This design was run with a modified .lib file in place of the original IHP SG13G2 PDK's. Gate delays, capacitances and power were changed (see the excerpt below), so these are not the results of the original IHP SG13G2. The PDK's .lef, .gds and wire RC files are unchanged.

`config.mk`:
```
export PLATFORM = ihp-sg13g2
export DESIGN_NAME = staff_write_scheduler
export DESIGN_NICKNAME = d
export VERILOG_FILES = /design/src/rtl/staff_write_scheduler.sv
export SDC_FILE = /design/constraint.sdc
export NUM_CORES = 1
export LEC_CHECK = 0
export ABC_CLOCK_PERIOD_IN_PS = 3100
export BUFFER_PORTS_ARGS = -buffer_cell sg13g2_buf_4
export CAP_MARGIN = 20
export CORE_ASPECT_RATIO = 1.4
export CORE_UTILIZATION = 27
export DETAILED_ROUTE_END_ITERATION = 8
export HOLD_SLACK_MARGIN = 0.12
export LIB_FILES = /design/modified/sg13g2_stdcell_typ_1p20V_25C.lib
export PLACE_DENSITY = 0.42
export RECOVER_POWER = 25
export SLEW_MARGIN = 10
export SYNTH_ARGS = -nofsm -noshare
export SYNTH_HDL_FRONTEND = slang
export SYNTH_SLANG_ARGS = --single-unit
```
`constraint.sdc`:
```
create_clock -name clk_in -period 3.1 [get_ports clk_in]
set_input_delay 0.31 -clock clk_in [delete_from_list [all_inputs] [get_ports clk_in]]
set_output_delay 0.31 -clock clk_in [all_outputs]
set_load 0.1 [all_outputs]
```
`src/rtl/staff_write_scheduler.sv`:
```
// Staff write scheduler: a metronome advances the staff cell once per sixteenth-note period
// and streams each non-empty detected-note slot of the closing cell to note memory.
module staff_write_scheduler #(
  parameter int NUM_CELLS  = 48,
  parameter int MIN_PERIOD = 16
) (
  input  logic             clk_in,
  input  logic             rst_in,
  input  logic             enable_in,
  input  logic [31:0]      period_in,
  input  logic [4:0][11:0] detected_note_in,
  input  logic             overrun_clr_in,
  output logic [5:0]       current_staff_cell_out,
  output logic             cell_tick_out,
  output logic [8:0]       wr_addr_out,
  output logic [11:0]      wr_data_out,
  output logic             wr_valid_out,
  input  logic             wr_ready_in,
  output logic             busy_out,
  output logic             overrun_out
);

  localparam logic [1:0]  S_IDLE  = 2'd0;
  localparam logic [1:0]  S_RUN   = 2'd1;
  localparam logic [1:0]  S_WRITE = 2'd2;
  localparam logic [1:0]  S_FLUSH = 2'd3;
  localparam logic [11:0] EMPTY   = 12'h0ff;
  localparam logic [31:0] MIN_P   = 32'(MIN_PERIOD);

  logic [1:0]       state_q, state_d;
  logic [31:0]      cnt_q, cnt_d;
  logic [31:0]      per_q, per_d;
  logic [5:0]       cell_q, cell_d;
  logic [5:0]       closing_q, closing_d;
  logic [2:0]       slot_q, slot_d;
  logic [4:0][11:0] snap_q, snap_d;
  logic             tick_q, overrun_q, overrun_d;

  logic [31:0] clamp_per, eff_per;
  logic        count_en, tick, handshake;
  logic        new_found, nxt_found;
  logic [2:0]  new_slot, nxt_slot;
  logic [11:0] cur_data;

  always_comb begin
    clamp_per = (period_in < MIN_P) ? MIN_P : period_in;
    // The period only takes effect at a cell boundary, so mid-cell changes never shorten a cell.
    eff_per   = (cnt_q == 32'd0) ? clamp_per : per_q;
    count_en  = enable_in && (state_q == S_RUN || state_q == S_WRITE);
    tick      = count_en && (cnt_q == eff_per - 32'd1);
    handshake = (state_q == S_WRITE) && wr_ready_in;

    new_found = 1'b0;
    new_slot  = 3'd0;
    nxt_found = 1'b0;
    nxt_slot  = 3'd0;
    cur_data  = 12'd0;
    for (int i = 4; i >= 0; i--) begin
      if (detected_note_in[i] != EMPTY) begin
        new_found = 1'b1;
        new_slot  = 3'(i);
      end
      if (3'(i) > slot_q && snap_q[i] != EMPTY) begin
        nxt_found = 1'b1;
        nxt_slot  = 3'(i);
      end
      if (slot_q == 3'(i)) cur_data = snap_q[i];
    end
  end

  always_comb begin
    state_d   = state_q;
    per_d     = (cnt_q == 32'd0) ? clamp_per : per_q;
    cell_d    = cell_q;
    closing_d = closing_q;
    slot_d    = slot_q;
    snap_d    = snap_q;
    cnt_d     = (!count_en || tick) ? 32'd0 : cnt_q + 32'd1;
    overrun_d = (overrun_q && !overrun_clr_in) || (tick && state_q == S_WRITE);

    if (tick) cell_d = (cell_q == 6'(NUM_CELLS - 1)) ? 6'd0 : cell_q + 6'd1;

    case (state_q)
      S_IDLE: if (enable_in) state_d = S_RUN;
      S_RUN: begin
        if (!enable_in) begin
          state_d = S_IDLE;
        end else if (tick) begin
          snap_d    = detected_note_in;
          closing_d = cell_q;
          // Only non-empty slots are visited; an all-empty snapshot never leaves RUN.
          if (new_found) begin
            state_d = S_WRITE;
            slot_d  = new_slot;
          end
        end
      end
      S_WRITE: begin
        if (handshake) begin
          if (nxt_found) slot_d = nxt_slot;
          else           state_d = enable_in ? S_RUN : S_IDLE;
        end
      end
      default: state_d = S_IDLE;
    endcase
  end

  always_ff @(posedge clk_in or posedge rst_in) begin
    if (rst_in) begin
      state_q   <= S_IDLE;
      cnt_q     <= 32'd0;
      per_q     <= MIN_P;
      cell_q    <= 6'd0;
      closing_q <= 6'd0;
      slot_q    <= 3'd0;
      snap_q    <= {5{EMPTY}};
      tick_q    <= 1'b0;
      overrun_q <= 1'b0;
    end else begin
      state_q   <= state_d;
      cnt_q     <= cnt_d;
      per_q     <= per_d;
      cell_q    <= cell_d;
      closing_q <= closing_d;
      slot_q    <= slot_d;
      snap_q    <= snap_d;
      tick_q    <= tick;
      overrun_q <= overrun_d;
    end
  end

  assign current_staff_cell_out = cell_q;
  assign cell_tick_out          = tick_q;
  assign wr_valid_out           = (state_q == S_WRITE);
  assign wr_addr_out            = wr_valid_out ? {closing_q, slot_q} : 9'd0;
  assign wr_data_out            = wr_valid_out ? cur_data : 12'd0;
  assign busy_out               = (state_q == S_WRITE) || (state_q == S_FLUSH);
  assign overrun_out            = overrun_q;

endmodule

```
`ihp-sg13g2_excerpts/config.mk`:
```
# Some lines of ihp-sg13g2/config.mk
# The design's config.mk overrides what is set with ?=.
export DONT_USE_CELLS += \
sg13g2_lgcp_1 \
sg13g2_sighold \
sg13g2_slgcp_1 \
sg13g2_dfrbp_2
export IO_PLACER_V ?= Metal2
export IO_PLACER_H ?= Metal3
export CORE_MARGIN ?= 17.5
export PLACE_DENSITY ?= 0.65
export MIN_ROUTING_LAYER    ?= Metal2
export MAX_ROUTING_LAYER    ?= Metal5
```
`ihp-sg13g2_excerpts/tech.lef`:
```
# Some lines of ihp-sg13g2/lef/sg13g2_tech.lef
LAYER Metal1
  TYPE ROUTING ;
  DIRECTION HORIZONTAL ;
  PITCH 0.42 ;
  WIDTH 0.16 ;
END Metal1
LAYER Metal2
  TYPE ROUTING ;
  DIRECTION VERTICAL ;
  PITCH 0.48 ;
  WIDTH 0.20 ;
END Metal2
LAYER Metal3
  TYPE ROUTING ;
  DIRECTION HORIZONTAL ;
  PITCH 0.42 ;
  WIDTH 0.20 ;
END Metal3
LAYER Metal4
  TYPE ROUTING ;
  DIRECTION VERTICAL ;
  PITCH 0.48 ;
  WIDTH 0.20 ;
END Metal4
LAYER Metal5
  TYPE ROUTING ;
  DIRECTION HORIZONTAL ;
  PITCH 0.42 ;
  WIDTH 0.20 ;
END Metal5
# Some lines of ihp-sg13g2/lef/sg13g2_stdcell.lef
SITE CoreSite
  CLASS CORE ;
  SIZE 0.48 BY 3.78 ;
END CoreSite
```
`ihp-sg13g2_excerpts/setRC.tcl`:
```
# Some lines of ihp-sg13g2/setRC.tcl
# kohm/um and pF/um, for estimates until the routed wires are extracted.
set_layer_rc -layer Metal2 -resistance 2.53519E-03 -capacitance 1.69121E-04
set_layer_rc -layer Metal3 -resistance 1.54329E-03 -capacitance 1.82832E-04
set_layer_rc -layer Metal4 -resistance 6.31424E-04 -capacitance 1.66454E-04
set_layer_rc -layer Metal5 -resistance 6.84051E-04 -capacitance 8.57431E-05
set_wire_rc -signal -resistance 2.07259E-03 -capacitance 1.73072E-04
set_wire_rc -clock -resistance 2.48603E-03 -capacitance 1.44812E-04
```
`ihp-sg13g2_excerpts/modified/cells.lib`:
```
/* modified .lib (not the original values) */
/* An excerpt, not the whole library; the values are the modified ones that the flow read. Cells:
   for some kinds of gate, the type with the most total area after synthesis of run 1. It also
   covers part of the worst setup path after layout of run 1. Delay tables are given for some arcs
   of that path, cut to the rows and columns near its slews and loads. Where several tables fit an
   arc's edges, the slowest sets its delay; tables that set no delay on this path are left out. The
   other tables are samples, cut to their first index points. Everything else is left out. */
/* /design/modified/sg13g2_stdcell_typ_1p20V_25C.lib (modified) */
library (sg13g2_stdcell_typ_1p20V_25C) {
  delay_model : table_lookup;
  capacitive_load_unit (1,pf);
  leakage_power_unit : "1pW";
  time_unit : "1ns";
  voltage_unit : "1V";
  nom_voltage : 1.2;
  power_lut_template (POWER_7x7ds1) {
    variable_1 : input_transition_time;
    variable_2 : total_output_net_capacitance;
  }
  lu_table_template (TIMING_DELAY_7x7ds1) {
    variable_1 : input_net_transition;
    variable_2 : total_output_net_capacitance;
  }
  power_lut_template (passive_POWER_7x1ds1) {
    variable_1 : input_transition_time;
  }
  cell (sg13g2_a21oi_1) {
    area : 9.072;
    cell_leakage_power : 162.557;
    pin (Y) {
      direction : "output";
      function : "!((A1*A2)+B1)";
      max_capacitance : 0.3;
    }
    pin (A1) {
      direction : "input";
      capacitance : 0.00277281;
      rise_capacitance : 0.00274705;
      fall_capacitance : 0.00279857;
    }
    pin (A2) {
      direction : "input";
      capacitance : 0.00280553;
      rise_capacitance : 0.00284815;
      fall_capacitance : 0.00276291;
    }
    pin (B1) {
      direction : "input";
      capacitance : 0.00264803;
      rise_capacitance : 0.0027129;
      fall_capacitance : 0.00258317;
    }
  }
  cell (sg13g2_a22oi_1) {
    area : 10.8486;
    pin (Y) {
      direction : "output";
      function : "!((A1*A2)+(B1*B2))";
      max_capacitance : 0.3;
      timing () {
        related_pin : "B1";
        timing_sense : negative_unate;
        timing_type : combinational;
        when : "(A1 * !A2)";
        cell_fall (TIMING_DELAY_7x7ds1) {
          index_1 ("0.0966, 0.174, 0.3294");
          index_2 ("0.001, 0.0234");
          values ( \
            "0.0806916, 0.210521", \
            "0.10013, 0.249681", \
            "0.126422, 0.31385" \
          );
        }
      }
    }
    pin (A1) {
      direction : "input";
      capacitance : 0.00285532;
      rise_capacitance : 0.00283412;
      fall_capacitance : 0.00287652;
    }
    pin (A2) {
      direction : "input";
      capacitance : 0.00284803;
      rise_capacitance : 0.0028953;
      fall_capacitance : 0.00280078;
    }
    pin (B1) {
      direction : "input";
      capacitance : 0.00279484;
      rise_capacitance : 0.00292105;
      fall_capacitance : 0.00266864;
    }
    pin (B2) {
      direction : "input";
      capacitance : 0.00277416;
      rise_capacitance : 0.00283249;
      fall_capacitance : 0.00271584;
    }
  }
  cell (sg13g2_and4_1) {
    area : 14.5152;
    cell_leakage_power : 189.886;
    pin (X) {
      direction : "output";
      function : "(A*B*C*D)";
      max_capacitance : 0.3;
      timing () {
        related_pin : "A";
        timing_sense : positive_unate;
        timing_type : combinational;
        cell_rise (TIMING_DELAY_7x7ds1) {
          index_1 ("0.0186, 0.0966");
          index_2 ("0.001, 0.0234, 0.039");
          values ( \
            "0.0785103, 0.135688, 0.16713", \
            "0.0992634, 0.156915, 0.188301" \
          );
        }
      }
    }
    pin (A) {
      direction : "input";
      capacitance : 0.00227498;
      rise_capacitance : 0.00226214;
      fall_capacitance : 0.00228781;
    }
    pin (B) {
      direction : "input";
      capacitance : 0.00239596;
      rise_capacitance : 0.00242905;
      fall_capacitance : 0.00236286;
    }
    pin (C) {
      direction : "input";
      capacitance : 0.00239154;
      rise_capacitance : 0.00243357;
      fall_capacitance : 0.00234951;
    }
    pin (D) {
      direction : "input";
      capacitance : 0.00239918;
      rise_capacitance : 0.00245028;
      fall_capacitance : 0.00234808;
    }
  }
  cell (sg13g2_buf_2) {
    area : 9.072;
    pin (X) {
      direction : "output";
      function : "A";
      max_capacitance : 0.6;
      timing () {
        related_pin : "A";
        timing_sense : positive_unate;
        timing_type : combinational;
        cell_fall (TIMING_DELAY_7x7ds1) {
          index_1 ("0.0186, 0.0966, 0.174");
          index_2 ("0.001, 0.0468");
          values ( \
            "0.053722, 0.10786", \
            "0.0856493, 0.140931", \
            "0.10664, 0.163598" \
          );
        }
      }
    }
    pin (A) {
      direction : "input";
      capacitance : 0.00217399;
      rise_capacitance : 0.00221029;
      fall_capacitance : 0.00213768;
    }
  }
  cell (sg13g2_buf_8) {
    area : 23.5872;
    cell_leakage_power : 1551.63;
    pin (X) {
      direction : "output";
      function : "A";
      max_capacitance : 2.4;
    }
    pin (A) {
      direction : "input";
      capacitance : 0.0071096;
      rise_capacitance : 0.00722835;
      fall_capacitance : 0.00699086;
    }
  }
  cell (sg13g2_dfrbpq_1) {
    area : 48.9888;
    cell_leakage_power : 1153.77;
    pin (Q) {
      direction : "output";
      function : "IQ";
      max_capacitance : 0.3;
      timing () {
        related_pin : "CLK";
        timing_sense : non_unate;
        timing_type : rising_edge;
        cell_fall (TIMING_DELAY_7x7ds1) {
          index_1 ("0.0186, 0.0966");
          index_2 ("0.0234, 0.039");
          values ( \
            "0.169386, 0.197422", \
            "0.199951, 0.228098" \
          );
        }
      }
    }
    pin (CLK) {
      direction : "input";
      capacitance : 0.00265889;
      rise_capacitance : 0.00285058;
      fall_capacitance : 0.00243526;
      internal_power () {
        rise_power (passive_POWER_7x1ds1) {
          index_1 ("0.0186, 0.0966, 0.174");
          values ( \
            "0.0144713, 0.0139653, 0.0139998" \
          );
        }
      }
    }
    pin (D) {
      direction : "input";
      capacitance : 0.00136284;
      rise_capacitance : 0.00135315;
      fall_capacitance : 0.00137253;
    }
    pin (RESET_B) {
      direction : "input";
      capacitance : 0.00488319;
      rise_capacitance : 0.00489273;
      fall_capacitance : 0.00487524;
    }
    ff (IQ,IQN) {
      clear : "RESET_B'";
      clocked_on : "CLK";
      next_state : "D";
    }
  }
  cell (sg13g2_inv_1) {
    area : 5.4432;
    cell_leakage_power : 134.827;
    pin (Y) {
      direction : "output";
      function : "!(A)";
      max_capacitance : 0.3;
      timing () {
        related_pin : "A";
        timing_sense : negative_unate;
        timing_type : combinational;
        cell_rise (TIMING_DELAY_7x7ds1) {
          index_1 ("0.0186, 0.0966, 0.174");
          index_2 ("0.001, 0.0234, 0.039");
          values ( \
            "0.0197421, 0.081501, 0.123012", \
            "0.0382401, 0.122284, 0.165448", \
            "0.0474809, 0.154589, 0.202788" \
          );
        }
      }
    }
    pin (A) {
      direction : "input";
      capacitance : 0.00318287;
      rise_capacitance : 0.00324031;
      fall_capacitance : 0.00312544;
    }
  }
  cell (sg13g2_mux2_1) {
    area : 18.144;
    cell_leakage_power : 524.702;
    pin (X) {
      direction : "output";
      function : "(!S*A0)+(S*A1)";
      max_capacitance : 0.3;
      timing () {
        related_pin : "A0";
        timing_sense : positive_unate;
        timing_type : combinational;
        cell_rise (TIMING_DELAY_7x7ds1) {
          index_1 ("0.0186, 0.0966");
          index_2 ("0.001, 0.0234, 0.039");
          values ( \
            "0.0536561, 0.101618, 0.131766", \
            "0.0777754, 0.125964, 0.156177" \
          );
        }
      }
      internal_power () {
        related_pin : "S";
        rise_power (POWER_7x7ds1) {
          index_1 ("0.0186, 0.0966");
          index_2 ("0.001, 0.0234, 0.039");
          values ( \
            "0.00816909, 0.00851163, 0.00853638", \
            "0.00808689, 0.00841206, 0.00846462" \
          );
        }
      }
    }
    pin (A0) {
      direction : "input";
      capacitance : 0.00291958;
      rise_capacitance : 0.00296416;
      fall_capacitance : 0.00287498;
    }
    pin (A1) {
      direction : "input";
      capacitance : 0.00302884;
      rise_capacitance : 0.00307325;
      fall_capacitance : 0.00298444;
    }
    pin (S) {
      direction : "input";
      capacitance : 0.00530283;
      rise_capacitance : 0.00535142;
      fall_capacitance : 0.00525423;
    }
  }
  cell (sg13g2_nand3_1) {
    area : 9.072;
    cell_leakage_power : 170.882;
    pin (Y) {
      direction : "output";
      function : "!(A*B*C)";
      max_capacitance : 0.3;
    }
    pin (A) {
      direction : "input";
      capacitance : 0.00230382;
      rise_capacitance : 0.00233259;
      fall_capacitance : 0.00227504;
    }
    pin (B) {
      direction : "input";
      capacitance : 0.00240759;
      rise_capacitance : 0.00249193;
      fall_capacitance : 0.00232326;
    }
    pin (C) {
      direction : "input";
      capacitance : 0.00238334;
      rise_capacitance : 0.0024802;
      fall_capacitance : 0.00228647;
    }
  }
  cell (sg13g2_nand3b_1) {
    area : 12.7008;
    pin (Y) {
      direction : "output";
      function : "!(!A_N*B*C)";
      max_capacitance : 0.3;
      timing () {
        related_pin : "A_N";
        timing_sense : positive_unate;
        timing_type : combinational;
        cell_fall (TIMING_DELAY_7x7ds1) {
          index_1 ("0.0966, 0.174");
          index_2 ("0.001, 0.0234");
          values ( \
            "0.122788, 0.280026", \
            "0.14493, 0.302253" \
          );
        }
      }
    }
    pin (A_N) {
      direction : "input";
      capacitance : 0.00177805;
      rise_capacitance : 0.00180202;
      fall_capacitance : 0.00175407;
    }
    pin (B) {
      direction : "input";
      capacitance : 0.00237847;
      rise_capacitance : 0.00246303;
      fall_capacitance : 0.0022939;
    }
    pin (C) {
      direction : "input";
      capacitance : 0.00239187;
      rise_capacitance : 0.00248892;
      fall_capacitance : 0.00229482;
    }
  }
  cell (sg13g2_nor2_1) {
    area : 7.2576;
    cell_leakage_power : 148.433;
    pin (Y) {
      direction : "output";
      function : "!(A+B)";
      max_capacitance : 0.3;
    }
    pin (A) {
      direction : "input";
      capacitance : 0.00246295;
      rise_capacitance : 0.00243987;
      fall_capacitance : 0.00248604;
    }
    pin (B) {
      direction : "input";
      capacitance : 0.00236444;
      rise_capacitance : 0.00242414;
      fall_capacitance : 0.00230473;
    }
  }
  cell (sg13g2_nor4_1) {
    area : 10.8864;
    pin (Y) {
      direction : "output";
      function : "!(A+B+C+D)";
      max_capacitance : 0.3;
      timing () {
        related_pin : "A";
        timing_sense : negative_unate;
        timing_type : combinational;
        cell_rise (TIMING_DELAY_7x7ds1) {
          index_1 ("0.0186, 0.0966, 0.174");
          index_2 ("0.001, 0.0234");
          values ( \
            "0.14252, 0.4706", \
            "0.173628, 0.502668", \
            "0.194355, 0.526418" \
          );
        }
      }
    }
    pin (A) {
      direction : "input";
      capacitance : 0.00241927;
      rise_capacitance : 0.00239144;
      fall_capacitance : 0.00244708;
    }
    pin (B) {
      direction : "input";
      capacitance : 0.00243243;
      rise_capacitance : 0.00242503;
      fall_capacitance : 0.00243982;
    }
    pin (C) {
      direction : "input";
      capacitance : 0.00240759;
      rise_capacitance : 0.0024188;
      fall_capacitance : 0.00239637;
    }
    pin (D) {
      direction : "input";
      capacitance : 0.0022944;
      rise_capacitance : 0.00236881;
      fall_capacitance : 0.00221999;
    }
  }
  cell (sg13g2_o21ai_1) {
    area : 9.072;
    cell_leakage_power : 331.797;
    pin (Y) {
      direction : "output";
      function : "!((A1+A2)*B1)";
      max_capacitance : 0.3;
      timing () {
        related_pin : "A1";
        timing_sense : negative_unate;
        timing_type : combinational;
        cell_rise (TIMING_DELAY_7x7ds1) {
          index_1 ("0.0186, 0.0966");
          index_2 ("0.001, 0.0234, 0.039");
          values ( \
            "0.0474575, 0.158775, 0.234999", \
            "0.0676973, 0.181783, 0.258207" \
          );
        }
      }
      internal_power () {
        related_pin : "B1";
        rise_power (POWER_7x7ds1) {
          index_1 ("0.0186, 0.0966");
          index_2 ("0.001, 0.0234, 0.039");
          values ( \
            "0.0021922, 0.00285698, 0.00284711", \
            "0.00199367, 0.00255146, 0.0026019" \
          );
        }
      }
    }
    pin (A1) {
      direction : "input";
      capacitance : 0.0028321;
      rise_capacitance : 0.00290991;
      fall_capacitance : 0.00275429;
    }
    pin (A2) {
      direction : "input";
      capacitance : 0.0028061;
      rise_capacitance : 0.00296313;
      fall_capacitance : 0.00264907;
    }
    pin (B1) {
      direction : "input";
      capacitance : 0.00269609;
      rise_capacitance : 0.00277168;
      fall_capacitance : 0.0026205;
    }
  }
  cell (sg13g2_or4_1) {
    area : 14.5152;
    cell_leakage_power : 287.933;
    pin (X) {
      direction : "output";
      function : "(A+B+C+D)";
      max_capacitance : 0.3;
      timing () {
        related_pin : "A";
        timing_sense : positive_unate;
        timing_type : combinational;
        cell_rise (TIMING_DELAY_7x7ds1) {
          index_1 ("0.0186, 0.0966, 0.174");
          index_2 ("0.001, 0.0234, 0.039");
          values ( \
            "0.0547155, 0.111125, 0.146915", \
            "0.0896103, 0.145896, 0.181698", \
            "0.113723, 0.171009, 0.20668" \
          );
        }
      }
    }
    pin (A) {
      direction : "input";
      capacitance : 0.00222555;
      rise_capacitance : 0.00223688;
      fall_capacitance : 0.00221422;
    }
    pin (B) {
      direction : "input";
      capacitance : 0.00214755;
      rise_capacitance : 0.00217774;
      fall_capacitance : 0.00211737;
    }
    pin (C) {
      direction : "input";
      capacitance : 0.00211938;
      rise_capacitance : 0.00216322;
      fall_capacitance : 0.00207554;
    }
    pin (D) {
      direction : "input";
      capacitance : 0.00204877;
      rise_capacitance : 0.00213845;
      fall_capacitance : 0.00195909;
    }
  }
  cell (sg13g2_xnor2_1) {
    area : 14.5152;
    cell_leakage_power : 428.487;
    pin (Y) {
      direction : "output";
      function : "!(A^B)";
      max_capacitance : 0.3;
      timing () {
        related_pin : "A";
        timing_sense : positive_unate;
        timing_type : combinational;
        when : "B";
        cell_fall (TIMING_DELAY_7x7ds1) {
          index_1 ("0.0186, 0.0966");
          index_2 ("0.001, 0.0234");
          values ( \
            "0.0761765, 0.179706", \
            "0.114205, 0.217953" \
          );
        }
      }
    }
    pin (A) {
      direction : "input";
      capacitance : 0.00522826;
      rise_capacitance : 0.00525913;
      fall_capacitance : 0.0051974;
    }
    pin (B) {
      direction : "input";
      capacitance : 0.00473213;
      rise_capacitance : 0.00475194;
      fall_capacitance : 0.00471232;
    }
  }
}
```
Results with the modified .lib:
### The excerpt's cells in the synthesized netlist of run 1

Cells by type:

| cell type | number | total area (um^2) |
|---|---|---|
| dfrbpq_1 | 143 | 7005.4 |
| mux2_1 | 62 | 1124.9 |
| o21ai_1 | 120 | 1088.6 |
| nor2_1 | 83 | 602.4 |
| xnor2_1 | 38 | 551.6 |
| nand3_1 | 54 | 489.9 |
| nor4_1 | 44 | 479.0 |
| a21oi_1 | 40 | 362.9 |
| buf_8 | 15 | 353.8 |
| inv_1 | 52 | 283.0 |
| buf_2 | 24 | 217.7 |
| a22oi_1 | 20 | 217.0 |
| and4_1 | 14 | 203.2 |
| nand3b_1 | 13 | 165.1 |
| or4_1 | 10 | 145.2 |
| other types (19) | 305 | 3371.2 |
| all cells | 1037 | 16660.9 |

### Worst setup path after layout of run 1, arc by arc

With extracted wires. A load is pins plus wire; the timer also models wire resistance, so a delay can differ from the table's value at that load.

| start of the path | value |
|---|---|
| path kind | reg-to-reg |
| clock arrival at the launching flip-flop | 0.2343 ns |

Arc by arc:

| cell type | pins | edges | input wire delay (ns) | input slew (ns) | load capacitance (pF) | cell delay (ns) | output arrival (ns) |
|---|---|---|---|---|---|---|---|
| dfrbpq_1 | CLK -> Q | rise -> fall | 0.0000 | 0.0176 | 0.0298 | 0.1801 | 0.4144 |
| nor4_1 | A -> Y | fall -> rise | 0.0007 | 0.0785 | 0.0033 | 0.1995 | 0.6146 |
| buf_1 | A -> X | rise -> rise | 0.0000 | 0.1491 | 0.0212 | 0.1380 | 0.7526 |
| nand4_1 | D -> Y | rise -> fall | 0.0008 | 0.0835 | 0.0043 | 0.1494 | 0.9028 |
| buf_1 | A -> X | fall -> fall | 0.0000 | 0.1278 | 0.0143 | 0.1120 | 1.0148 |
| buf_1 | A -> X | fall -> fall | 0.0004 | 0.0482 | 0.0177 | 0.0938 | 1.1090 |
| buf_1 | A -> X | fall -> fall | 0.0001 | 0.0559 | 0.0336 | 0.1291 | 1.2383 |
| nor3_2 | A -> Y | fall -> rise | 0.0001 | 0.0963 | 0.0047 | 0.1372 | 1.3756 |
| a22oi_1 | B1 -> Y | rise -> fall | 0.0001 | 0.1206 | 0.0088 | 0.1341 | 1.5098 |
| buf_1 | A -> X | fall -> fall | 0.0001 | 0.1071 | 0.0139 | 0.1063 | 1.6161 |
| xnor2_1 | A -> Y | fall -> fall | 0.0001 | 0.0466 | 0.0168 | 0.1627 | 1.7790 |
| nand3b_1 | A_N -> Y | fall -> fall | 0.0005 | 0.1232 | 0.0182 | 0.2511 | 2.0306 |
| nor4_2 | D -> Y | fall -> rise | 0.0005 | 0.1964 | 0.0038 | 0.1545 | 2.1855 |
| nand4_1 | A -> Y | rise -> fall | 0.0000 | 0.1423 | 0.0086 | 0.1832 | 2.3687 |
| buf_2 | A -> X | fall -> fall | 0.0002 | 0.1626 | 0.0137 | 0.1192 | 2.4881 |
| buf_1 | A -> X | fall -> fall | 0.0002 | 0.0332 | 0.0180 | 0.0888 | 2.5771 |
| buf_1 | A -> X | fall -> fall | 0.0002 | 0.0564 | 0.0370 | 0.1358 | 2.7131 |
| buf_1 | A -> X | fall -> fall | 0.0011 | 0.1055 | 0.0325 | 0.1449 | 2.8591 |
| o21ai_1 | A1 -> Y | fall -> rise | 0.0004 | 0.0938 | 0.0057 | 0.0910 | 2.9505 |
| o21ai_1 | B1 -> Y | rise -> fall | 0.0001 | 0.0698 | 0.0018 | 0.0341 | 2.9846 |

| end of the path | value |
|---|---|
| arrival time | 2.9846 ns |
| data required time | 3.2425 ns |
| path slack | 0.2578 ns |

Results with the modified .lib:
==> results.toml, run 1 <==
[layout]
mostFrequentLayoutCell = "dfrbpq_1"
fill_cells = 3973
final_core_util_pct = 34.9
multi_input_area_um2 = 8310
seq_area_um2 = 7010
area_growth_syn_to_layout_pct = 27.6
most-common-layout-cells = "dfrbpq_1 (143), buf_4 (139), buf_1 (138)"
drive_gt1_share_pct = 19.1
final_area_um2 = 21300
diodes = 0
nNetsFinal = 1401
stdcell_count = 1317

[pwr]
ir_drop_uv = 13200
power_leakage_nw = 5450
powerDensity_nw_per_um2 = 331
p_total_mw = 7.05

[logic_synthesis]
synth-seq-cells = 143
synth.distinct_cells = 34
synth_xor_area_share_pct = 5.05
syn_nets = 1134
yosysWarnings = 1
yosysSeqAreaShare_pct = 42.0
synth-simple-area-share_pct = 24.7
synth_comb_area_leader = "simple AND/OR/NAND/NOR gates"
synth_compound_area_share_pct = 11.3
synth.avg_cell_area_um2 = 16.1
netlist_instances = 1037
syn_area_um2 = 16700
muxShareOfSynthArea_pct = 8.58

[clocking]
clkLatencyLatePin_ns = 0.24
clk_path_buf_depth = 3
clock-root-buffer = "buf_16"
ctsHtreeMaxLevel = 5
cts_tree = "built"
cts.sinks = 143
path_clk_slew_ns = 0.02
cts_buffers = 49
hold_buffers = 0

[worst_hold_path]
hold_depth = 2
min_path_type = "in -> reg"

[job]
max-cap-violations = 0

[worst_setup_path]
critPathRequiredTime_ns = 3.24
rr_worst_depth = 19
endpoint_kind = "flop"
cp.arrival_ns = 2.98
critPathLaunchType = "flop"
reg2reg_slack_ns = 0.26
cp_max_fo = 8
worstSetupPathType = "reg -> reg"

[floorplan]
taps = 0
core_area_um2 = 60900
fp.dieW_um = 245
rows = 77
fp.dieArea_um2 = 80600
die_height_um = 329
io_pins = 128
start_util_pct = 27.4

[route]
post-route-drc-count = 0
detailroute.via_count = 8533
wire_per_inst_um = 34.4
ant_nets = 0
viasPerCell = 6.48
dr.max_layer_used = "Metal4"
drt_iter0_drc = 408
wl_um = 45300
dr_wl_metal3_um = 19400
drt_pass1_iterations = 4
dr_wl_metal4_um = 1090
metal2Wirelength_um = 24800

[placement]
dp.cells = 1251
dp_hpwl_um = 36900
dpl_cell_area_um2 = 18800
gp_congestion = 0.508
dpl_worst_slack_ns = -0.0221
portBuffers = 127

[global_route]
overflow = 0
grt_pass1_wl_um = 67000
antenna_found_initial = 0
grt_use_total_pct = 7.48
grt_pass1_vias = 8911
grt_start_max_net_pins = 17

[sta]
final-hold-violation-count = 0
fanout_violations = 1
tightest_slew_ns = 0.569
slew_headroom_pct = 77.3
fmax_ghz = 0.352
setup_violations = 0
period_needed_ns = 2.84
slew_violations = 0
whs_ns = 0.197
fin_skew_ns = 0.00500
final.setup.tns_ns = 0
layout_setup_ws_ns = 0.258
period_share_pct = 91.7

[status]
status = "finished, violations left"
violations = "max-fanout violations"
## synthesized netlist by cell type
master	n	area [µm²]
nor2_2	2	21.8
nand3b_1	13	165
mux4_1	8	305
buf_2	24	218
nand2b_1	18	163
and2_1	16	145
buf_8	15	354
buf_1	34	247
inv_1	52	283
dfrbpq_1	143	7010
nor2_1	83	602
nand4_1	33	359
nor4_2	6	131
xor2_1	20	290
a21o_1	9	114
xnor2_1	38	552
and4_1	14	203
a221oi_1	6	87.1
nand3_1	54	490
nand2_1	52	377
nor3_1	25	227
and3_1	11	140
or3_1	8	102
mux2_1	62	1120
a22oi_1	20	217
or4_1	10	145
a21oi_2	1	14.5
o21ai_1	120	1090
nor3_2	5	81.6
nor4_1	44	479
a21oi_1	40	363
or2_1	14	127
buf_4	19	276
nor2b_1	18	163
## critical path, cell delays in order (launching register included)
cell	delay, ns
dfrbpq_1	0.18
nor4_1	0.20
buf_1	0.14
nand4_1	0.15
buf_1	0.11
buf_1	0.09
buf_1	0.13
nor3_2	0.14
a22oi_1	0.13
buf_1	0.11
xnor2_1	0.16
nand3b_1	0.25
nor4_2	0.15
nand4_1	0.18
buf_2	0.12
buf_1	0.09
buf_1	0.14
buf_1	0.14
o21ai_1	0.09
o21ai_1	0.03
## power breakdown
| group | switching, mW | internal, mW |
|---|---|---|
| clock network | 0.787 | 2.54 |
| logic | 0.183 | 0.180 |
| registers | 0.0236 | 3.33 |
## routing by layer
layer | GRT usage, % | vias up
Metal5 | 0 | -
Metal4 | 0.152 | 0
Metal3 | 11.3 | 125
Metal2 | 19.5 | 4052
Metal1 | - | 4356
## final timing paths
kind,from,end
max,cnt_q[7]$_DFF_PP0_,snap_q[15]$_DFFE_PP1P_
min in group asynchronous,rst_in,snap_q[23]$_DFFE_PP0P_
min reg2reg,snap_q[4]$_DFFE_PP1P_,snap_q[4]$_DFFE_PP1P_
max reg2reg,cnt_q[7]$_DFF_PP0_,snap_q[15]$_DFFE_PP1P_
max in group asynchronous,rst_in,per_q[8]$_DFF_PP0_
min,detected_note_in[49],snap_q[49]$_DFFE_PP1P_
## kinds of logic (layout without fill, tap and decap cells)
logic type | Yosys count | after routing
flops | 143 | 143
compound gates | 196 | 196
buf+inv | 144 | 424
simple gates | 426 | 426
mux | 70 | 70
xor+xnor | 58 | 58
## what timing repair did
action,in CTS,in global routing
setup endpoints to repair,28,70
pin swaps,0,5
setup buffers,0,2
gates resized for setup,1,6
## cell type report
cell class / instances / area share, %
clock buffer: 64 / 11.5
inverter: 52 / 1.33
multi-input combinational: 750 / 39.1
sequential: 143 / 32.9
timing repair buffer: 308 / 15.2
## sequential cells by signal, summed over array words and instances, names as in the netlist
signal,count
closing_q,6
cnt_q,32
overrun_out,1
state_q,2
cell_tick_out,1
per_q,32
snap_q,60
current_staff_cell_out,6
slot_q,3
(Power assumes the default switching activity.)
==> run 2, diff against run 1 <==
--- a/config.mk
+++ b/config.mk
@@ -5,6 +5,7 @@
 export SDC_FILE = /design/constraint.sdc
 export NUM_CORES = 1
 export LEC_CHECK = 0
+export ABC_AREA = 1
 export ABC_CLOCK_PERIOD_IN_PS = 3100
 export BUFFER_PORTS_ARGS = -buffer_cell sg13g2_buf_4
 export CAP_MARGIN = 20
@@ -13,7 +14,7 @@
 export DETAILED_ROUTE_END_ITERATION = 8
 export HOLD_SLACK_MARGIN = 0.12
 export LIB_FILES = /design/modified/sg13g2_stdcell_typ_1p20V_25C.lib
-export PLACE_DENSITY = 0.42
+export PLACE_DENSITY = 0.43
 export RECOVER_POWER = 25
 export SLEW_MARGIN = 10
 export SYNTH_ARGS = -nofsm -noshare
Results with the modified .lib:
==> run 2 against run 1 <==
Net effect:
- critical path type unchanged
- die area down 11%
- the flow still finishes with violations (max-fanout violations)
- sequential power up 11%
- critical endpoint is now cnt_q[31]$_DFF_PP0_
- via count down 7.7%
- fmax down 6.5%
==> results.toml, run 2 <==
[global_route]
grt_pass1_wl_um = 56700
grt_use_total_pct = 6.97
grt_pass1_vias = 8003
grt_start_max_net_pins = 17
antenna_found_initial = 0
overflow = 0

[layout]
drive_gt1_share_pct = 26.4
final_core_util_pct = 40.5
largestRegisters = "snap_q: 60 flops, cnt_q: 32 flops, per_q: 32 flops"
top_register = "snap_q"
stdcell_count = 1461
diodes = 0
final_area_um2 = 21700
largest_reg_flops = 60
most-common-layout-cells = "inv_1 (164), buf_1 (164), buf_4 (142)"
area_growth_syn_to_layout_pct = 47.6
nNetsFinal = 1545

[floorplan]
die_height_um = 311
rows = 72
taps = 0
fp.dieW_um = 232
io_pins = 128
start_util_pct = 27.5
fp.dieArea_um2 = 72100
core_area_um2 = 53400

[placement]
dpl_worst_slack_ns = -0.160
dpl_cell_area_um2 = 17600
portBuffers = 127
dp.cells = 1321
gp_congestion = 0.521
dp_hpwl_um = 31100

[route]
ant_nets = 0
dr_wl_metal4_um = 759
dr_wl_metal3_um = 15400
drt_iter0_drc = 349
post-route-drc-count = 0
wire_per_inst_um = 26.5
viasPerCell = 5.39
metal2Wirelength_um = 22500
drt_pass1_iterations = 4
detailroute.via_count = 7880
wl_um = 38700

[logic_synthesis]
synth.avg_cell_area_um2 = 14.0
yosysMostFrequentCell = "nand2_1"
synth.area.top_cells = "dfrbpq_1 (48%), nand2_1 (9.1%), o21ai_1 (8.3%)"
netlist.area_leader.share_pct = 47.8
ys.flop_type = "dfrbpq_1"
yosysWarnings = 1
synth_top_area_cell = "dfrbpq_1"
syn_nets = 1142
synth_common_cells = "nand2_1 (183), inv_1 (168), dfrbpq_1 (143), o21ai_1 (135), nor2_1 (63)"
synth.distinct_cells = 27
syn_area_um2 = 14700
yosysSeqAreaShare_pct = 47.8
synth-seq-cells = 143
netlist_instances = 1045

[worst_setup_path]
endpoint_kind = "flop"
crit_slowest_cell = "dfrbpq_2"
critPathRequiredTime_ns = 3.30
crit_path_frequent_cell = "nor2_2"
cp_top_family = "simple AND/OR/NAND/NOR gates"
cp.arrival_ns = 3.24
critPathLaunchType = "flop"
critical_path_buf_inv_count = 14
crit_path_max_incr_delay_ns = 0.15
worstSetupPathType = "reg -> reg"
cp_max_fo = 3

[sta]
slew_violations = 0
fmax_ghz = 0.329
slew_headroom_pct = 77.6
final.setup.tns_ns = 0
fanout_violations = 1
grt_setup_unrepaired = "true"
period_share_pct = 98.0
layout_setup_ws_ns = 0.0609
period_needed_ns = 3.04
final-hold-violation-count = 0
setup_violations = 0
tightest_slew_ns = 0.563
fin_skew_ns = 0.00869

[clocking]
clk_path_buf_depth = 3
ctsHtreeMaxLevel = 5
cts.sinks = 143
path_clk_slew_ns = 0.02
cts_tree = "built"
clock-root-buffer = "buf_8"
cts_buffers = 49
clkLatencyLatePin_ns = 0.30

[worst_hold_path]
min_path_type = "in -> reg"

[pwr]
power_leakage_nw = 4460
powerDensity_nw_per_um2 = 356
ir_drop_uv = 5820

[job]
max-cap-violations = 0

[status]
status = "finished, violations left"
violations = "max-fanout violations"
run 2: changes by cell type in the layout (fill, tap and decap cells not counted), moves of 20 or more:
cell,change
inv_1,+112
nand2_1,+70
nand2_2,+69
buf_8,+51
mux2_1,-49
dlygate4sd3_1,+42
nor4_1,-34
nor2_1,-31
nor2_2,+31
nand3_1,-28
buf_1,+26
buf_2,-24
xor2_1,-20
run 2: report_power, final:
group          switching [mW]  internal [mW]
Sequential             0.0391           3.68
Combinational           0.910          0.682
Clock                   0.642           1.75
Total                    1.59           6.11
run 2: worst reg2reg max path, delay by kind of cell, from the launching register on:
family | cells | stage delay (ns)
simple gates | 31 | 2.16
buf+inv | 14 | 0.50
flops | 1 | 0.15
xor+xnor | 1 | 0.11
run 2: per-layer routing:
| layer | vias up | GRT usage [%] |
|---|---|---|
| Metal1 | 4302 | - |
| Metal2 | 3466 | 18.5 |
| Metal3 | 110 | 10.2 |
| Metal4 | 2 | 0 |
| Metal5 | - | 0 |
run 2: worst paths after layout:
| path | cells past startpoint | startpoint | slack, ns | endpoint |
|---|---|---|---|---|
| hold reg to reg | 2 | snap_q[38]$_DFFE_PP1P_ | 0.23 | snap_q[38]$_DFFE_PP1P_ |
| max in group asynchronous | 6 | rst_in | 1.87 | closing_q[2]$_DFFE_PP0P_ |
| setup reg to reg | 46 | cnt_q[0]$_DFF_PP0_ | 0.06 | cnt_q[31]$_DFF_PP0_ |
| min in group asynchronous | 2 | rst_in | 0.44 | per_q[23]$_DFF_PP0_ |
| hold / removal | 2 | detected_note_in[43] | 0.14 | snap_q[43]$_DFFE_PP1P_ |
| setup / recovery | 46 | cnt_q[0]$_DFF_PP0_ | 0.06 | cnt_q[31]$_DFF_PP0_ |
run 2: kinds of logic (layout without fill, tap and decap cells):
group / count (synthesis) / in the layout / share of synthesized area (%)
xor+xnor: 36 / 36 / 3.56
buf+inv: 223 / 639 / 8.98
flops: 143 / 143 / 47.8
compound gates: 188 / 188 / 11.9
simple gates: 442 / 442 / 26.1
mux: 13 / 13 / 1.61
run 2: layout make-up:
type	count	area (µm²)
Inverter	183	1050
Fill cell	3390	31800
Sequential cell	143	7010
Clock buffer	64	1720
Timing Repair Buffer	392	5210
Multi-Input combinational cell	679	6670
run 2: repair_timing:
item,in CTS,in global routing
setup buffers,1,39
hold buffers,35,7
endpoints found under the setup margin,64,110
hold endpoints to repair,35,7
pin swaps,1,8
gates cloned,0,0
gates resized for setup,10,187
run 2: per-stage QoR:
step / power (mW) / hold WS [ns]
6_report: 7.70 / 0.144
2_1_floorplan: 4.66 / 0.215
5_1_grt: 8.03 / 0.123
3_3_place_gp: 5.18 / 0.230
3_5_place_dp: 5.18 / 0.230
4_1_cts: 7.64 / 0.122
==> run 3, diff against run 2 <==
--- a/config.mk
+++ b/config.mk
@@ -11,6 +11,7 @@
 export CAP_MARGIN = 20
 export CORE_ASPECT_RATIO = 1.4
 export CORE_UTILIZATION = 27
+export CTS_BUF_LIST = sg13g2_buf_16
 export DETAILED_ROUTE_END_ITERATION = 8
 export HOLD_SLACK_MARGIN = 0.12
 export LIB_FILES = /design/modified/sg13g2_stdcell_typ_1p20V_25C.lib
Results with the modified .lib:
==> run 3 against run 2 <==
Net effect:
- the run still ends with max-fanout violations unresolved
- sequential power is essentially flat
- sequential share of layout area grew 1.4 points
- first-iteration DRC count shrank 6.3%
- global-route usage is essentially flat
- setup slack lost 0.0011 ns
- critical path type unchanged
- critical path depth is the same
- design area shrank 4.1%
- register-to-register slack is essentially flat
- combinational power is essentially flat
- fmax is essentially flat
- largest cell class unchanged
- critical endpoint unchanged
==> results.toml, run 3 (synthesized netlist as in run 2, its figures left out) <==
[pwr]
p_int_mw = 6.73
p_total_mw = 8.45
pwr-share-clk_pct = 37.1
seqPwrFrac_pct = 44.0
p_sw_mw = 1.71
powerDensity_nw_per_um2 = 407
ir_drop_uv = 6780
power_leakage_nw = 4540
switching_share_pct = 20.3
power_frac_comb_pct = 18.8

[sta]
slew_violations = 0
whs_ns = 0.200
period_share_pct = 98.1
final-hold-violation-count = 0
period_needed_ns = 3.04
slew_headroom_pct = 76.5
setup_violations = 0
grt_setup_unrepaired = "true"
tightest_slew_ns = 0.589
layout_setup_ws_ns = 0.0598
fmax_ghz = 0.329
fanout_violations = 1
fin_skew_ns = 0.00928

[worst_setup_path]
critPathRequiredTime_ns = 3.23
cp.arrival_ns = 3.17
endpoint_kind = "flop"
crit_slowest_cell = "dfrbpq_2"
critPathLaunchType = "flop"
worstSetupPathType = "reg -> reg"
crit_path_frequent_cell = "nor2_2"
crit_path_max_incr_delay_ns = 0.15
cp_max_fo = 3

[layout]
most-common-layout-cells = "inv_1 (178), buf_1 (170), nand2_1 (161)"
drive_gt1_share_pct = 23.0
area_growth_syn_to_layout_pct = 41.5
top_register = "snap_q"
mostFrequentLayoutCell = "inv_1"
nNetsFinal = 1503
fill_cells = 3461
stdcell_count = 1419
seq_area_um2 = 7010
final_core_util_pct = 38.9
largest_reg_flops = 60
diodes = 0
largestRegisters = "snap_q: 60 flops, cnt_q: 32 flops, per_q: 32 flops"
multi_input_area_um2 = 6540

[clocking]
cts_buffers = 49
hold_buffers = 0
clkLatencyLatePin_ns = 0.24
clk_path_buf_depth = 3
ctsHtreeMaxLevel = 5
path_clk_slew_ns = 0.02
cts_tree = "built"
clock-root-buffer = "buf_16"
cts.sinks = 143

[route]
detailroute.via_count = 7697
viasPerCell = 5.42
drt_iter0_drc = 327
drt_pass1_iterations = 6
post-route-drc-count = 0
ant_nets = 0
wire_per_inst_um = 26.7
wl_um = 37800

[floorplan]
core_area_um2 = 53400
taps = 0
fp.dieW_um = 232
io_pins = 128
fp.dieArea_um2 = 72100
die_height_um = 311
rows = 72
start_util_pct = 27.5

[placement]
gp_congestion = 0.521
dp_hpwl_um = 31100
dpl_worst_slack_ns = -0.160
portBuffers = 127
dp.cells = 1321

[global_route]
grt_use_total_pct = 6.92
grt_pass1_vias = 7848
overflow = 0
grt_start_max_net_pins = 17
antenna_found_initial = 0
grt_pass1_wl_um = 56200

[status]
violations = "max-fanout violations"
status = "finished, violations left"

[worst_hold_path]
min_path_type = "in -> reg"

[job]
max-cap-violations = 0
run 3: path summary, 6_finish.rpt:
check                                        from  cells past startpoint                  endpoint  slack (ns)
hold / removal               detected_note_in[55]                      2    snap_q[55]$_DFFE_PP1P_        0.20
setup reg to reg               cnt_q[0]$_DFF_PP0_                     46       cnt_q[31]$_DFF_PP0_        0.06
min in group asynchronous                  rst_in                      2       per_q[23]$_DFF_PP0_        0.50
setup / recovery               cnt_q[0]$_DFF_PP0_                     46       cnt_q[31]$_DFF_PP0_        0.06
hold reg to reg            snap_q[30]$_DFFE_PP1P_                      2    snap_q[30]$_DFFE_PP1P_        0.23
max in group asynchronous                  rst_in                      6  closing_q[3]$_DFFE_PP0P_        1.82
run 3: worst max-delay path, delay by kind of cell, from the launching register on:
family,cells,cell delay (ns)
simple gates,31,2.17
buf+inv,14,0.52
xor+xnor,1,0.11
flops,1,0.15
run 3: per-stage QoR:
stage          instance area (µm²)  setup TNS, ns
4_1_cts                      20000       -0.00291
6_report                     20800              0
3_5_place_dp                 17600          -7.81
5_1_grt                      20800          -8.71
3_3_place_gp                 17600          -4.99
2_1_floorplan                14700              0
run 3: power groups by stage:
stage | clock network [mW] | logic, mW | registers (mW)
after global routing | 3.26 | 1.77 | 3.73
after floorplan | 0 | 0.895 | 3.77
after global placement | 0 | 1.44 | 3.74
final | 3.14 | 1.59 | 3.72
after CTS | 3.16 | 1.45 | 3.72
after detailed placement | 0 | 1.44 | 3.74
run 3: timing repair:
item                       CTS  global route
setup buffers                4            34
pin swaps                    1             8
resized for setup            6           110
setup endpoints to repair   61           110
run 3: metal layers:
layer,track usage (%),vias up,wire (µm)
Metal5,0,-,3
Metal4,0,2,731
Metal2,18.3,3377,21900
Metal1,-,4219,-
Metal3,10.2,99,15200
run 3: cell type report:
class | instances | share of cell area (%)
clock buffers | 49 | 10.7
multi-input cells | 679 | 31.5
inverters | 183 | 5.06
repair buffers | 350 | 18.6
clock inverters | 15 | 0.393
flip-flops and latches | 143 | 33.8
